### src/rtl/fetch_pkg.sv
// Shared types and constants for the instruction-fetch stage.
package fetch_pkg;

  typedef enum logic [1:0] {
    IDLE    = 2'd0,
    REQ     = 2'd1,
    DISCARD = 2'd2,
    HOLD    = 2'd3
  } fetch_state_e;

  localparam logic [1:0]  PCSRC_SEQ   = 2'b00;
  localparam logic [1:0]  PCSRC_BR    = 2'b01;
  localparam logic [31:0] NOP_DEFAULT = 32'h0000_0013;

  function automatic logic [31:0] word_align(input logic [31:0] addr);
    return addr & 32'hFFFF_FFFC;
  endfunction

endpackage

### src/rtl/fetch_hold_buf.sv
// Single-entry {pc, instr, valid} buffer that parks an acked word while the pipe is stalled.
module fetch_hold_buf
  import fetch_pkg::*;
(
  input  logic        clk,
  input  logic        rst,
  input  logic        load,
  input  logic        clear,
  input  logic [31:0] d_pc,
  input  logic [31:0] d_instr,
  output logic [31:0] q_pc,
  output logic [31:0] q_instr,
  output logic        q_valid
);

  always_ff @(posedge clk or posedge rst) begin
    if (rst) begin
      q_pc    <= 32'h0;
      q_instr <= NOP_DEFAULT;
      q_valid <= 1'b0;
    end else if (load) begin
      q_pc    <= d_pc;
      q_instr <= d_instr;
      q_valid <= 1'b1;
    end else if (clear) begin
      q_valid <= 1'b0;
    end
  end

endmodule

### src/rtl/fetch_unit.sv
// IF stage: owns the PC, drives the req/ack imem port and loads IF/ID.
// Optional performance counters are built when FETCH_PERF_EN is defined.
//
// state   | meaning
// IDLE    | after reset, no request
// REQ     | request for pc outstanding
// DISCARD | stale request outstanding, pc replaced by pending_pc on ack
// HOLD    | acked word parked in the hold buffer while Stall is high
module fetch_unit
  import fetch_pkg::*;
#(
  parameter logic [31:0] RESET_PC  = 32'h0000_0000,
  parameter logic [31:0] NOP_INSTR = NOP_DEFAULT
) (
  input  logic        clk,
  input  logic        rst,
  input  logic [1:0]  PCSrc,
  input  logic [31:0] Branch_target,
  input  logic        Stall,
  input  logic        Flush,
  output logic        imem_req,
  output logic [31:0] imem_addr,
  input  logic        imem_ack,
  input  logic [31:0] imem_rdata,
  output logic [31:0] IF_ID_pc,
  output logic [31:0] IF_ID_instr,
  output logic        IF_ID_valid,
  output logic        fetch_busy
`ifdef FETCH_PERF_EN
  ,
  output logic [31:0] perf_fetched,
  output logic [31:0] perf_stall_cyc
`endif
);

  fetch_state_e state, state_nxt;
  logic [31:0]  pc, pc_nxt, pending_pc, pending_nxt, tgt;
  logic         redirect, deliver, hb_load, hb_clear, hb_valid;
  logic [31:0]  del_pc, del_instr, hb_pc, hb_instr;

  assign redirect   = (PCSrc == PCSRC_BR);
  assign tgt        = word_align(Branch_target);
  assign imem_req   = (state == REQ) || (state == DISCARD);
  assign imem_addr  = pc;
  assign fetch_busy = imem_req;

  fetch_hold_buf u_hold_buf (
    .clk     (clk),
    .rst     (rst),
    .load    (hb_load),
    .clear   (hb_clear),
    .d_pc    (pc),
    .d_instr (imem_rdata),
    .q_pc    (hb_pc),
    .q_instr (hb_instr),
    .q_valid (hb_valid)
  );

  always_comb begin
    state_nxt   = state;
    pc_nxt      = pc;
    pending_nxt = pending_pc;
    hb_load     = 1'b0;
    hb_clear    = 1'b0;
    deliver     = 1'b0;
    del_pc      = pc;
    del_instr   = imem_rdata;
    case (state)
      IDLE: begin
        state_nxt = REQ;
        if (redirect) pc_nxt = tgt;
      end
      REQ: begin
        if (imem_ack) begin
          if (redirect) begin
            pc_nxt = tgt;
          end else if (Stall) begin
            hb_load   = 1'b1;
            state_nxt = HOLD;
          end else begin
            deliver = 1'b1;
            pc_nxt  = pc + 32'd4;
          end
        end else if (redirect) begin
          pending_nxt = tgt;
          state_nxt   = DISCARD;
        end
      end
      DISCARD: begin
        // A redirect coinciding with the stale ack is the newest target.
        if (redirect) pending_nxt = tgt;
        if (imem_ack) begin
          pc_nxt    = redirect ? tgt : pending_pc;
          state_nxt = REQ;
        end
      end
      HOLD: begin
        if (redirect) begin
          hb_clear  = 1'b1;
          pc_nxt    = tgt;
          state_nxt = REQ;
        end else if (!Stall && hb_valid) begin
          deliver   = 1'b1;
          del_pc    = hb_pc;
          del_instr = hb_instr;
          hb_clear  = 1'b1;
          pc_nxt    = hb_pc + 32'd4;
          state_nxt = REQ;
        end
      end
      default: state_nxt = IDLE;
    endcase
  end

  always_ff @(posedge clk or posedge rst) begin
    if (rst) begin
      state      <= IDLE;
      pc         <= RESET_PC;
      pending_pc <= RESET_PC;
    end else begin
      state      <= state_nxt;
      pc         <= pc_nxt;
      pending_pc <= pending_nxt;
    end
  end

  always_ff @(posedge clk or posedge rst) begin
    if (rst) begin
      IF_ID_pc    <= 32'h0;
      IF_ID_instr <= NOP_INSTR;
      IF_ID_valid <= 1'b0;
    end else if (redirect || Flush) begin
      IF_ID_instr <= NOP_INSTR;
      IF_ID_valid <= 1'b0;
    end else if (Stall) begin
      IF_ID_valid <= IF_ID_valid;
    end else if (deliver) begin
      IF_ID_pc    <= del_pc;
      IF_ID_instr <= del_instr;
      IF_ID_valid <= 1'b1;
    end else begin
      IF_ID_instr <= NOP_INSTR;
      IF_ID_valid <= 1'b0;
    end
  end

`ifdef FETCH_PERF_EN
  logic accepted, entered;
  assign accepted = (state == REQ) && imem_ack && !redirect;
  assign entered  = deliver && !redirect && !Flush;

  always_ff @(posedge clk or posedge rst) begin
    if (rst) begin
      perf_fetched   <= 32'h0;
      perf_stall_cyc <= 32'h0;
    end else begin
      if (accepted) perf_fetched <= perf_fetched + 32'd1;
      if ((state != IDLE) && !entered) perf_stall_cyc <= perf_stall_cyc + 32'd1;
    end
  end
`endif

endmodule

### config.mk
export PLATFORM = asap7
export DESIGN_NAME = fetch_unit
export DESIGN_NICKNAME = d
export VERILOG_FILES = /design/src/rtl/fetch_pkg.sv /design/src/rtl/fetch_hold_buf.sv /design/src/rtl/fetch_unit.sv
export SDC_FILE = /design/constraint.sdc
export NUM_CORES = 1
export LEC_CHECK = 0
export ABC_AREA = 0
export BUFFER_PORTS_ARGS = -buffer_cell BUFx2_ASAP7_75t_R
export CORE_ASPECT_RATIO = 0.7
export CORE_MARGIN = 1.2
export CORE_UTILIZATION = 35
export CORNER = WC
export CTS_CLUSTER_DIAMETER = 10
export DETAILED_ROUTE_END_ITERATION = 10
export PLACE_DENSITY_LB_ADDON = 0.15
export SLEW_MARGIN = 10
export SYNTH_ARGS = -nofsm -noshare
export SYNTH_HDL_FRONTEND = slang
export SYNTH_SLANG_ARGS = --single-unit
### constraint.sdc
# times in ps, capacitances in fF
create_clock -name clk -period 2930 [get_ports clk]
set_input_delay 293 -clock clk [delete_from_list [all_inputs] [get_ports clk]]
set_output_delay 293 -clock clk [all_outputs]
set_load 0.5 [all_outputs]
[Word-level counts from Yosys, hierarchy flattened]
Cells that the tools add are included.
Storage, ports and cells
  input port bits: 71
  register bits after elaboration: 196
  word-level logic and storage cells: 83
Operators by class
  add/subtract/negate cells: 2
  bitwise gates (word level): 2
  reductions and logical operators: 11
  equal/unequal tests: 14
  mux-type cells: 45
Operator list (number)
  32-bit two-way mux: 18
  32-bit case mux with 4 select lines: 1
  32-bit by 3-bit adder with 32-bit output (second input constant): 2
  32-bit case mux with 2 select lines: 1
  1-bit two-way mux: 16
  3-bit inequality test (second input constant): 5
  2-bit two-way mux: 7
  5-bit AND reduction: 2
  2-bit inequality test (second input constant): 4
  2-bit case mux with 4 select lines: 1
  2-bit by 1-bit equality test with 1-bit output (second input constant): 2
  2-bit equality test (second input constant): 2
  2-bit nonzero test: 2
  3-bit AND reduction: 1
  2-bit logical NOT: 1
  1-bit logical OR: 2
  2-bit by 1-bit inequality test with 1-bit output (second input constant): 1
  1-bit inverter: 2
  1-bit case mux with 2 select lines: 1
  2-bit AND reduction: 1
  1-bit logical AND: 1
  1-bit logical NOT: 1

[Longest topological paths before layout]
Gate-level depths: netlist of the first run.
  word-level depth: 8
  gate-level depth with buffers: 10
  mapped depth without buffers: 6

[Hierarchy]
Synthesis of the first run repeated with hierarchy kept, for this count alone.
Unflattened totals
  cells, all modules: 1265
  area total of the unflattened synthesis: 173.429 um2
Modules (own cells, without submodules)
  fetch_unit: seq. area each 49.659 um2, area an instance 130.637 um2, instances 1, cells an instance 989
  fetch_hold_buf: seq. area each 24.640 um2, area an instance 42.792 um2, instances 1, cells an instance 276

[Worst setup path before layout of the first run]
OpenSTA, ideal clock, no wires.
  path kind: input -> register
  from: in PCSrc[1]
  to: reg IF_ID_pc[21]
  arrival: 670.7 ps
  buffers on the path: 4
  slack: 2225.1 ps
  cell stages on the path: 9
  required time: 2895.8 ps
  library setup time: 34.2 ps
  path through: BUFx2 OA211x2 BUFx2 AO32x1 AND3x1 BUFx2 BUFx2 NAND2x1 OA21x2
Between the ends
  word-level cells in the longest chain between the ends: 5
  elaborated cells on any way between the ends: 10
  classes of those cells: eq/ne: 1; mux: 6; bitwise: 1; reduce/logical: 2
RTL lines
  start: declaration: RTL line fetch_unit.sv:17  | input logic [1:0] PCSrc,
  2-bit by 1-bit equality test with 1-bit output (*): RTL line fetch_unit.sv:41  | assign redirect = (PCSrc == PCSRC_BR);
  1-bit two-way mux: RTL line fetch_unit.sv:75  | if (redirect) begin
  1-bit two-way mux: RTL line fetch_unit.sv:74  | if (imem_ack) begin
  1-bit case mux with 2 select lines: RTL line fetch_unit.sv:68  | case (state)
  3-bit AND reduction (no source line)
  end signal: assignment: RTL line fetch_unit.sv:138  | IF_ID_pc <= del_pc;
  end: declaration: RTL line fetch_unit.sv:25  | output logic [31:0] IF_ID_pc,
Every way passes the cells marked *; elsewhere a longest branch is shown, timed or not.
A chain may end at the register's enable or synchronous reset.

[Final worst setup path of the first run]
  from: in PCSrc[0]
  to: reg IF_ID_pc[2]
The elaborated chain is that of the path after synthesis.

==> results.txt, run 1 <==
----------------------------------------------------
[Run status]
  Status ... finished clean

[Yosys]
  Async set-or-reset flop fraction in the synthesized netlist ... 100%
  Average cell area after synthesis ... 0.136 sq um
  Portion of the post-synthesis area used by sequential elements ... 43.8%
  Synth Register Bits ... 196
  Synthesized instance count ... 1245
  Most common flop cell mapped by yosys ... DFFASRHQNx1
  Number of warnings issued by yosys ... 1
  Mapped Area ... 170 sq um
  Number of distinct standard cells referenced by the synthesized netlist ... 41

[Route]
  DR iter-0 viols ... 390
  Total detailed-routing wirelength ... 4.62 mm
  Wl on M2 ... 2.08 mm
  Total length of routed M3 wires ... 1.92 mm
  Via density per instance ... ~7.6
  M4 routed WL ... 474 microns
  Number of nets still failing antenna checks after routing ... 0
  Number of detailed-route iterations in the first pass ... 4
  Total via count in the routed design ... 13000
  Average wire per standard cell ... about 2.7 microns
  Drc violations ... 0

[STA]
  Final hold vios ... 0
  Final critical delay including setup and external delays ... 978 ps
  Least-Margin Pin Slew ... 267 ps
  Setup repair after global routing missed its margin ... false
  Highest Clock Rate ... 1.02 GHz
  Total negative slack for setup checks ... 0 ps
  Max-Slew Margin vs Limit ... roughly 16%
  Fin crit share ... 33.4%
  Max-slew violation count ... 0
  Maximum clock skew at final layout ... 9.82 ps
  Number of setup violations in the final report ... 0

[GRT]
  First-pass GRT wire length ... 6.77 mm
  Maximum number of pins on one net before global-route repair ... 71
  Overall overflow remaining after global route ... 0
  Vias in the first global route ... approximately 11000
  Overall routing resource usage ... under 10%

[Min path]
  Worst Hold Path Cells ... 1
  Worst min-delay path endpoint ... IF_ID_instr[1]
  Hold_sp ... IF_ID_instr[1]
  Classification of the worst-slack hold path ... flip-flop to flip-flop

[Floorplan]
  Placement row count ... 67
  Area enclosed by the die boundary ... 598 sq um
  Vertical die dimension ... around 21 microns
  X dimension of the die ... 28.7 microns
  Boundary Pins ... 170
  Effective utilization at floorplan ... 35.8%
  Core Region ... 475 sq um

[Setup path]
  CP Capture Type ... flip-flop
  Register-to-register setup slack ... 2032 ps
  Cell breakdown of the critical path ... BUFx2 -> INVx1 -> OA211x2 -> BUFx5 -> AND2x2 -> BUFx2 -> NAND2x1 -> OA211x2 -> OR2x2
  Register-to-Register Path Depth ... 9
  Crit-path leading delay family ... buffers and inverters
  Critical Path Fanout Max ... 45
  Kind of critical path ... input port to flip-flop
  Reg-to-reg endpoint ... IF_ID_pc[2]
  Number of cells on the critical path ... 9
  Kind of start point of the critical path ... input port
  Slowest stage delay, CP ... between 100 and 150 ps
  Critical path buffers and inverters ... 4
  Data required time of the critical path ... 3028 ps
  Max stage delay cell, worst path ... AND2x2
  Origin of the critical flop-to-flop path ... state[1]
  Arrival time at the worst endpoint ... about 1100 ps

[Placed design]
  Detailed Place HPWL ... 3.21 mm
  Number of input and output port buffers inserted ... around 170
  Number of instances in the placed design ... 1672
  Instance area at placement ... 188 sq um
  Routability-driven placement congestion ratio ... about 0.56

[Clocking]
  Post-CTS setup repair buffer count ... 0
  Number of buffers created by CTS ... 17
  Number of sinks handled by clock tree synthesis ... around 200
  TritonCTS clock tree ... done
  Resized cells post-CTS ... 0
  Worst-path clk slew ... 21 ps
  Total number of H-tree levels ... 4
  Post-CTS Hold Fix Bufs ... 0
  Later-pin clock latency in the skew report ... 119 ps
  Worst-case clock buffer depth ... 2
  Clock Root Buffer ... BUFx8

[Cells and area]
  Layout Area Growth over Synthesis ... 15.0%
  Fillers ... ~2500
  Fraction of final layout cells sized beyond drive strength 1 ... between 20% and 30%
  Final Util ... 41.1%
  Design Area, Final ... around 200 sq um
  Antenna fix cells ... 0
  Finished Layout Cells ... 1704
  Number of nets in the layout ... 1594

[Power]
  Maximum resistive drop on vdd ... ~0.59 mV
  PD cells ... 1580 nW/um^2
  Total leakage power ... between 1500 and 2000 nW

[Run]
  Max-Cap Viols ... 0

----------------------------------------------------
-- state kept, by name (all words and copies together) (netlist names) --
| signal | count |
|---|---|
| IF_ID_instr | 32 |
| IF_ID_pc | 32 |
| u_hold_buf.q_pc | 32 |
| IF_ID_valid | 1 |
| u_hold_buf.q_instr | 32 |
| imem_addr | 32 |
| state | 2 |
| pending_pc | 32 |
| u_hold_buf.q_valid | 1 |
-- logic make-up (layout without fill, tap and decap cells) --
| kind of cell | Yosys count | after routing | synth area share (%) |
|---|---|---|---|
| other | 1 | 196 | 0.0258 |
| XOR/XNOR | 21 | 21 | 1.98 |
| AO/OA/AOI/OAI | 413 | 413 | 26.4 |
| flip-flops | 196 | 196 | 43.8 |
| buffers and inverters | 260 | 356 | 9.05 |
| AND/OR/NAND/NOR | 354 | 354 | 18.8 |
-- cell type report --
cell class	instances	area, sq um	share of cell area [%]
Multi-Input combinational cell	788	80.1	41.0
Sequential cell	196	74.3	38.0
Timing Repair Buffer	190	14.1	7.21
Tie cell	196	8.57	4.39
Inverter	134	5.92	3.03
Clock buffer	20	5.89	3.02
Tap cell	168	4.90	2.51
Clock inverter	12	1.56	0.799
-- cell usage after synthesis, types with 2 or more instances --
library cell | instances | area [sq um]
AND2x2 | 18 | 1.57
AND3x1 | 45 | 3.94
AND4x1 | 3 | 0.306
AO21x1 | 134 | 11.7
AO221x1 | 11 | 1.60
AO22x1 | 8 | 1.05
AO31x2 | 2 | 0.467
AO32x1 | 46 | 5.37
AOI21x1 | 9 | 1.05
AOI221x1 | 2 | 0.408
AOI22x1 | 11 | 1.60
BUFx2 | 117 | 8.53
BUFx3 | 6 | 0.525
BUFx6f | 3 | 0.437
DFFASRHQNx1 | 196 | 74.3
INVx1 | 133 | 5.82
NAND2x1 | 151 | 13.2
NOR2x1 | 51 | 4.46
NOR3x1 | 3 | 0.481
OA211x2 | 36 | 4.20
OA21x2 | 110 | 11.2
OA22x2 | 13 | 1.90
OA31x2 | 2 | 0.437
OAI21x1 | 20 | 2.33
OAI22x1 | 5 | 0.729
OR2x2 | 16 | 1.40
OR3x1 | 41 | 3.59
OR4x1 | 12 | 1.22
OR4x2 | 4 | 0.467
OR5x1 | 7 | 0.816
XNOR2x2 | 13 | 2.08
XOR2x2 | 8 | 1.28
-- layer usage --
layer  part of all wire [%]  up-vias  global-route usage (%)
M2                       45     7417                    24.2
M1                        -     4614                       -
M3                       42      791                    15.3
M7                        0        -                       0
M5                      3.1        0                    2.13
M6                        0        0                       0
M4                       10      143                    3.74
-- how the worst max path moves through the flow --
stage                        start             end
after floorplan                rst  IF_ID_instr[0]
after global placement    PCSrc[0]     IF_ID_pc[2]
after detailed placement  PCSrc[0]     IF_ID_pc[2]
after CTS                 PCSrc[0]     IF_ID_pc[2]
after global routing      PCSrc[0]     IF_ID_pc[2]
final                     PCSrc[0]     IF_ID_pc[2]
-- power breakdown --
group,total [mW],internal (mW),leakage (nW),switching (mW)
combinational,0.126,0.0672,1140,0.0575
sequential,0.120,0.0942,485,0.0257
clock,0.0628,0.0355,147,0.0271
-- stage by stage --
stage,hold slack [ps],total power [mW],worst slack (ps)
final,84.6,0.309,1952
after global routing,86.8,0.321,1926
after CTS,84.9,0.311,1965
after detailed placement,85.1,0.248,1848
after global placement,84.1,0.247,1850
after floorplan,80.7,0.219,1434
-- cells in the final DEF (no fill, tap or decap), drive strengths merged --
cell | synthesis | final
AND4 | 3 | 3
AND3 | 45 | 45
AND5 | 1 | 1
XNOR2 | 13 | 13
OR5 | 7 | 7
CKINVDC | 0 | 2
OA211 | 36 | 36
OA33 | 1 | 1
OAI22 | 5 | 5
AO21 | 134 | 134
OA22 | 13 | 13
AND2 | 18 | 18
DFFASRHQN | 196 | 196
AO32 | 46 | 46
AOI22 | 11 | 11
AOI221 | 2 | 2
AOI21 | 9 | 9
OA221 | 1 | 1
NOR3 | 3 | 3
AO222 | 1 | 1
AO31 | 2 | 2
BUF | 126 | 210
OR4 | 16 | 16
OAI21 | 20 | 20
NAND2 | 151 | 151
AO211 | 1 | 1
AO22 | 8 | 8
XOR2 | 8 | 8
OA31 | 2 | 2
AO221 | 11 | 11
NAND3 | 1 | 1
TIEHI | 1 | 196
INV | 134 | 144
OR2 | 17 | 17
OA21 | 110 | 110
OR3 | 41 | 41
NOR2 | 51 | 51
(Power assumes the default switching activity.)
==> run 2, diff against run 1 <==
--- a/config.mk
+++ b/config.mk
@@ -5,7 +5,7 @@
 export SDC_FILE = /design/constraint.sdc
 export NUM_CORES = 1
 export LEC_CHECK = 0
-export ABC_AREA = 0
+export ABC_AREA = 1
 export BUFFER_PORTS_ARGS = -buffer_cell BUFx2_ASAP7_75t_R
 export CORE_ASPECT_RATIO = 0.7
 export CORE_MARGIN = 1.2
==> constraint.sdc (replaced) <==
# times in ps, capacitances in fF
create_clock -name clk -period 980 [get_ports clk]
set_input_delay 98 -clock clk [delete_from_list [all_inputs] [get_ports clk]]
set_output_delay 98 -clock clk [all_outputs]
set_load 0.5 [all_outputs]
==> run 2 against run 1 <==
Against the previous run: register-to-register slack worse by 1700 ps; critical path depth is 3 lower; highest routed layer unchanged; count of clock-buffer cells in the layout stayed put; worst hold slack worse by 80 ps.
==> results.txt, run 2 <==
----------------------------------------------------
[Run status]
  Status ... finished clean

[Route]
  Average wire per standard cell ... 2.55 microns (-5.9%)
  Via density per instance ... 7.23 (-4.9%)
  Drc violations ... 0 (unchanged)
  DR iter-0 viols ... 306 (-22%)
  Number of detailed-route iterations in the first pass ... 4 (unchanged)
  Total detailed-routing wirelength ... 4.93 mm (+6.8%)
  Number of nets still failing antenna checks after routing ... 0 (unchanged)
  Total via count in the routed design ... 14000 (+7.9%)

[Clocking]
  Clock Root Buffer ... BUFx8
  Worst-case clock buffer depth ... 2 (unchanged)
  Total number of H-tree levels ... 4 (unchanged)
  Resized cells post-CTS ... 0 (unchanged)
  Later-pin clock latency in the skew report ... 135 ps (+16 ps)
  Number of buffers created by CTS ... 17 (unchanged)
  Number of sinks handled by clock tree synthesis ... 196 (unchanged)
  TritonCTS clock tree ... done
  Worst-path clk slew ... 25 ps (+4 ps)

[STA]
  Maximum clock skew at final layout ... 31.2 ps (+21.4 ps)
  Fin crit share ... 68.0%
  Max-slew violation count ... 0 (unchanged)
  Setup repair after global routing missed its margin ... false
  Least-Margin Pin Slew ... 263 ps (-4.21 ps)
  Max-Slew Margin vs Limit ... 17.8% (+1.3 points)
  Total negative slack for setup checks ... 0 ps (unchanged)
  Highest Clock Rate ... 1.50 GHz
  Number of setup violations in the final report ... 0 (unchanged)
  Setup slack after layout ... 314 ps (-1638 ps)
  Final critical delay including setup and external delays ... 666 ps
  Final hold vios ... 0 (unchanged)

[Floorplan]
  Placement row count ... 70 (+4.5%)
  Boundary Pins ... 170 (unchanged)
  Vertical die dimension ... 21.5 microns (+3.5%)
  X dimension of the die ... 29.8 microns (+3.6%)
  Area enclosed by the die boundary ... 641 sq um (+7.2%)
  Effective utilization at floorplan ... 35.6% (-0.19 points)
  Core Region ... 515 sq um (+8.6%)

[GRT]
  Maximum number of pins on one net before global-route repair ... 70 (-1.4%)
  Global routing M4 resource utilization ... 2.40% (-1.3 points)
  Global Route M2 Usage ... 22.7% (-1.5 points)
  Vias in the first global route ... 12500 (+13%)
  Overall overflow remaining after global route ... 0 (unchanged)
  M3 track demand over resource in global routing ... 17.7% (+2.4 points)
  First-pass GRT wire length ... 7.27 mm (+7.4%)
  Most crowded layer after global routing ... M2
  Overall routing resource usage ... 9.19% (+0.024 points)

[Setup path]
  Slowest stage delay, CP ... 128 ps (-16 ps)
  Most used cell along the critical path ... INVx1
  Kind of critical path ... flip-flop to flip-flop
  Arrival time at the worst endpoint ... 767 ps (-309 ps)
  Kind of start point of the critical path ... flip-flop
  CP Capture Type ... flip-flop
  Data required time of the critical path ... 1080 ps (-1947 ps)
  Critical Path Fanout Max ... 18 (-60%)
  Cell breakdown of the critical path ... INVx1 -> AND3x1 -> AND2x2 -> INVx1 -> BUFx2 -> AO21x1
  Max stage delay cell, worst path ... DFFASRHQNx1

[Cells and area]
  Layout Area Growth over Synthesis ... 15.1% (about the same)
  Most frequent standard cell in the layout excluding fill and tap cells ... NOR2x1
  Design Area, Final ... 211 sq um (+8.1%)
  Fraction of final layout cells sized beyond drive strength 1 ... 19.6% (-9.7 points)
  Leading cell types in the layout, fill and taps excluded ... NOR2x1, AO21x1, BUFx2
  Antenna fix cells ... 0 (unchanged)
  Number of nets in the layout ... 1815 (+14%)

[Yosys]
  Synth Register Bits ... 196 (unchanged)
  Most common flop cell mapped by yosys ... DFFASRHQNx1
  Post-synth top area cell ... DFFASRHQNx1
  Average cell area after synthesis ... 0.127 sq um (-6.9%)
  Synth top area cells ... DFFASRHQNx1, NOR2x1, AO21x1
  Mapped Area ... 183 sq um (+8.0%)
  Async set-or-reset flop fraction in the synthesized netlist ... 100% (unchanged)
  Number of warnings issued by yosys ... 1 (unchanged)
  Portion of the post-synthesis area used by sequential elements ... 40.5% (-3.2 points)
  Area share of the largest cell type after synthesis ... 40.5% (-3.2 points)
  Commonest cells in the netlist ... NOR2x1, AO21x1, DFFASRHQNx1
  Synthesized instance count ... 1444 (+16%)
  Number of distinct standard cells referenced by the synthesized netlist ... 26 (-37%)
  Most frequently used cell type in the post-synthesis netlist ... NOR2x1

[Run]
  Max-Cap Viols ... 0 (unchanged)

[Placed design]
  Instance area at placement ... 202 sq um (+7.6%)
  Number of input and output port buffers inserted ... 167 (unchanged)
  Post-Place Worst Slack ... 299 ps (-1549 ps)
  Routability-driven placement congestion ratio ... 0.602 (+7.1%)
  Detailed Place HPWL ... 3.64 mm (+13%)

[Power]
  PD cells ... 5300 nW/um^2 (+240%)
  Maximum resistive drop on vdd ... 3.10 mV (+430%)
  Total leakage power ... 1890 nW (+6.7%)

[Min path]
  Classification of the worst-slack hold path ... input port to flip-flop

----------------------------------------------------
[run 2: cell count changes in the layout (fill, tap and decap cells not counted), sizes merged, moves of 17 or more]
cell   delta
AO21     +70
AOI21    +70
OA211    -36
BUF      +19
NOR2    +187
OR2      -17
OA21     -56
AND3     +30
INV      +26
OR3      -33
[run 2: cell families (layout without fill, tap and decap cells)]
| group | Yosys count | count (layout) | share of synthesized area (%) |
|---|---|---|---|
| AO/OA/AOI/OAI | 428 | 428 | 24.0 |
| XOR/XNOR | 14 | 14 | 1.22 |
| buffers and inverters | 283 | 401 | 8.79 |
| flip-flops | 196 | 196 | 40.5 |
| other | 1 | 196 | 0.0239 |
| AND/OR/NAND/NOR | 522 | 522 | 25.4 |
[run 2: routing by layer]
metal  part of all wire [%]  wire [microns]  vias up
M7                        0               0        -
M1                        -               -     5082
M5                      3.3             164        0
M4                      7.8             387      143
M2                       43            2100     8002
M6                        0               0        0
M3                       46            2280      757
[run 2: cell type report]
cell class	count	area, sq um
multi-input cells	964	92.9
fillers	2739	304
well taps	176	5.13
flip-flops and latches	196	74.3
clock inverters	12	1.57
tie cells	196	8.57
inverters	160	7.16
repair buffers	209	15.6
clock buffers	20	5.79
[run 2: path summary, 6_finish.rpt]
kind | start | to | slack [ps] | cells after the start
min reg2reg | IF_ID_instr[1] | IF_ID_instr[1] | 84 | 1
max | state[0] | u_hold_buf.q_pc[27] | 314 | 6
min in group asynchronous | rst | u_hold_buf.q_pc[13] | 14 | 2
max in group asynchronous | rst | u_hold_buf.q_instr[1] | 725 | 3
max reg2reg | state[0] | u_hold_buf.q_pc[27] | 314 | 6
min | imem_rdata[8] | u_hold_buf.q_instr[8] | 5 | 2
[run 2: metrics by stage]
step,cells,util (%),power (mW),hold slack [ps]
floorplan,1639,-,0.828,80.4
global placement,1881,39.2,0.931,83.8
detailed placement,1881,39.2,0.935,83.1
CTS,1913,40.7,1.12,5.48
global route,1933,41.0,1.17,0.619
finish,1933,41.0,1.12,4.73
[run 2: power by group]
part | leakage [nW] | total [mW] | internal [mW] | switching (mW)
clock network | 145 | 0.189 | 0.105 | 0.0832
registers | 458 | 0.374 | 0.290 | 0.0837
logic | 1290 | 0.557 | 0.249 | 0.306
total | 1890 | 1.12 | 0.644 | 0.473
[run 2: critical path: cells and delay by family (launching register included)]
family,cells,cell delay [ps]
DFF,1,128
and+or+nand+nor,2,218
AOI/OAI and AO/OA,1,44
buffers and inverters,3,233
[run 2: timing repair]
item	4_1_cts	5_1_grt
hold endpoints to repair	0	21
hold buffers	0	20
setup buffers	0	0
==> run 3, diff against run 2 <==
==> constraint.sdc (replaced) <==
# times in ps, capacitances in fF
create_clock -name clk -period 695 [get_ports clk]
set_input_delay 69.5 -clock clk [delete_from_list [all_inputs] [get_ports clk]]
set_output_delay 69.5 -clock clk [all_outputs]
set_load 0.5 [all_outputs]
==> run 3 against run 2 <==
Against the previous run: flip-flop and latch count stayed put; sequential power is 41% higher; maximum frequency is 5.2% higher; combinational power is 42% higher; die area stayed put; clock power is 45% higher; cell count is 1.1% higher; count of clock-buffer cells in the layout is 2 higher; wire length is 0.97% higher; worst hold slack better by 3.0 ps; critical path depth is 2 higher; highest routed layer unchanged.
==> results.txt, run 3 (synthesis gave the netlist of run 2 again) <==
----------------------------------------------------
[STA]
  Total negative slack for setup checks ... 0 ps (unchanged)
  Post-Route Hold Slack ... 7.69 ps (+2.96 ps)
  Least-Margin Pin Slew ... 224 ps (-39.1 ps)
  Final hold vios ... 0 (unchanged)
  Maximum clock skew at final layout ... 10.5 ps (-20.7 ps)
  Fin crit share ... 91.1% (+23 points)
  Setup repair after global routing missed its margin ... false
  Max-slew violation count ... 0 (unchanged)
  Final critical delay including setup and external delays ... 633 ps (-32.7 ps)
  Number of setup violations in the final report ... 0 (unchanged)
  Max-Slew Margin vs Limit ... 30.0% (+12 points)
  Highest Clock Rate ... 1.58 GHz (+5.2%)

[Floorplan]
  Area enclosed by the die boundary ... 641 sq um (unchanged)
  Core Region ... 515 sq um (unchanged)
  Effective utilization at floorplan ... 35.6% (unchanged)
  Placement row count ... 70 (unchanged)
  Boundary Pins ... 170 (unchanged)
  Vertical die dimension ... 21.5 microns (unchanged)
  X dimension of the die ... 29.8 microns (unchanged)

[Clocking]
  Later-pin clock latency in the skew report ... 119 ps (-16 ps)
  Total number of H-tree levels ... 4 (unchanged)
  Number of buffers created by CTS ... 17 (unchanged)
  Worst-case clock buffer depth ... 2 (unchanged)
  Number of sinks handled by clock tree synthesis ... 196 (unchanged)
  TritonCTS clock tree ... done
  Worst-path clk slew ... 23 ps (-2 ps)
  Post-CTS Hold Fix Bufs ... 35 (+35)
  Resized cells post-CTS ... 0 (unchanged)
  Post-CTS setup repair buffer count ... 0 (unchanged)
  Clock Root Buffer ... BUFx8

[Setup path]
  Register-to-register setup slack ... 62 ps (-252 ps)
  Critical Path Fanout Max ... 34 (+16)
  Kind of critical path ... flip-flop to flip-flop
  Data required time of the critical path ... 776 ps (-305 ps)
  Cell breakdown of the critical path ... INVx1 -> NOR2x1 -> INVx2 -> OAI22x1 -> AOI211x1 -> BUFx6f -> NOR2x1 -> AOI21x1
  Most used cell along the critical path ... NOR2x1
  Kind of start point of the critical path ... flip-flop
  CP Capture Type ... flip-flop
  Crit-path leading delay family ... compound AO/OA/AOI/OAI gates
  Max stage delay cell, worst path ... DFFASRHQNx1
  Critical path buffers and inverters ... 3 (unchanged)
  Arrival time at the worst endpoint ... 714 ps (-52 ps)
  Slowest stage delay, CP ... 127 ps (about the same)

[Route]
  Wl on M2 ... 2.11 mm (+0.57%)
  DR iter-0 viols ... 320 (+4.6%)
  Number of detailed-route iterations in the first pass ... 4 (unchanged)
  Total length of routed M3 wires ... 2.34 mm (+2.8%)
  Drc violations ... 0 (unchanged)
  Total detailed-routing wirelength ... 4.98 mm (+0.97%)
  Average wire per standard cell ... 2.55 microns (-0.16%)
  M4 routed WL ... 398 microns (+2.8%)
  DR top layer ... M5
  Via density per instance ... 7.25 (+0.26%)
  Total via count in the routed design ... 14200 (+1.4%)
  Number of nets still failing antenna checks after routing ... 0 (unchanged)

[Power]
  Reg power frac ... 33.2% (-0.2 points)
  Maximum resistive drop on vdd ... 3.36 mV (+8.4%)
  Proportion of power drawn by the clock network ... 17.2% (+0.3 points)
  Internal power component ... 0.920 mW (+43%)
  Net switching power ... 0.670 mW (+42%)
  Switching Share ... 42.1% (-0.14 points)
  Total leakage power ... 1930 nW (+1.9%)
  PD cells ... 7470 nW/um^2 (+41%)
  Pwr Total ... 1.59 mW (+42%)
  Part of the power in combinational logic ... 49.6% (about the same)

[Placed design]
  Number of input and output port buffers inserted ... 167 (unchanged)
  Routability-driven placement congestion ratio ... 0.596 (-0.93%)
  Detailed Place HPWL ... 3.64 mm (-0.15%)

[Cells and area]
  Final Util ... 41.4% (+0.40 points)
  Layout Area Growth over Synthesis ... 16.2%
  Antenna fix cells ... 0 (unchanged)
  Most frequent standard cell in the layout excluding fill and tap cells ... NOR2x1
  Leading cell types in the layout, fill and taps excluded ... NOR2x1, BUFx2, AO21x1
  Fraction of final layout cells sized beyond drive strength 1 ... 20.6% (+0.99 points)
  Number of nets in the layout ... 1837 (+1.2%)
  Fillers ... 2738 (-0.037%)

[GRT]
  Overall overflow remaining after global route ... 0 (unchanged)
  Vias in the first global route ... 12700 (+1.1%)
  First-pass GRT wire length ... 7.39 mm (+1.7%)
  Overall routing resource usage ... 9.28% (+0.093 points)
  Maximum number of pins on one net before global-route repair ... 76 (+8.6%)

[Min path]
  Classification of the worst-slack hold path ... input port to flip-flop

[Run status]
  Status ... finished clean

[Run]
  Max-Cap Viols ... 0 (unchanged)

----------------------------------------------------
==> run 3: cell types whose count changed in the layout (fill, tap and decap cells not counted) <==
cell and change:
CKINVDCx5p33 -1, BUFx5 -5, CKINVDCx6p67 +1, BUFx8 +3, INVx3 -2, BUFx2 +19, INVx5 +2, BUFx6f +4
INVx4 -2, BUFx3 +3
==> run 3: power by group through the flow <==
stage	clock network (mW)	logic [mW]	registers (mW)
2_1_floorplan	0	0.673	0.494
3_3_place_gp	0	0.781	0.532
3_5_place_dp	0	0.787	0.532
4_1_cts	0.279	0.793	0.528
5_1_grt	0.287	0.836	0.537
6_report	0.274	0.789	0.528
==> run 3: metal layers <==
metal,up-vias,global-route usage [%]
M7,-,0
M6,0,0
M5,0,1.47
M4,137,2.69
M3,805,17.9
M2,8112,23.2
M1,5126,-
==> run 3: through the flow <==
stage | cell area (sq um) | cells | setup slack, ps
after floorplan | 192 | 1639 | 22.4
after global placement | 203 | 1887 | 91.8
after detailed placement | 203 | 1887 | 81.7
after CTS | 213 | 1954 | 76.5
after global routing | 213 | 1955 | 36.8
final | 213 | 1955 | 61.7
==> run 3: worst paths after layout <==
path	from	endpoint	depth (start not counted)
min reg2reg	IF_ID_instr[1]	IF_ID_instr[1]	1
max in group asynchronous	rst	u_hold_buf.q_instr[6]	4
min in group asynchronous	rst	IF_ID_instr[23]	3
min	imem_ack	state[1]	3
max reg2reg	state[0]	imem_addr[19]	8
max	state[0]	imem_addr[19]	8
==> run 3: final cells by class <==
class                           count  area [sq um]  area share [%]
Tie cell                          196          8.57            4.02
Inverter                          160          7.16            3.36
Multi-Input combinational cell    964          92.9            43.6
Tap cell                          176          5.13            2.41
Sequential cell                   196          74.3            34.9
Clock inverter                     10          1.49           0.698
Timing Repair Buffer              231          17.4            8.15
Clock buffer                       22          6.24            2.93
==> run 3: worst min-delay path: stages <==
cell and delay [ps]:
BUFx2 25, OAI22x1 22, AO21x1 31
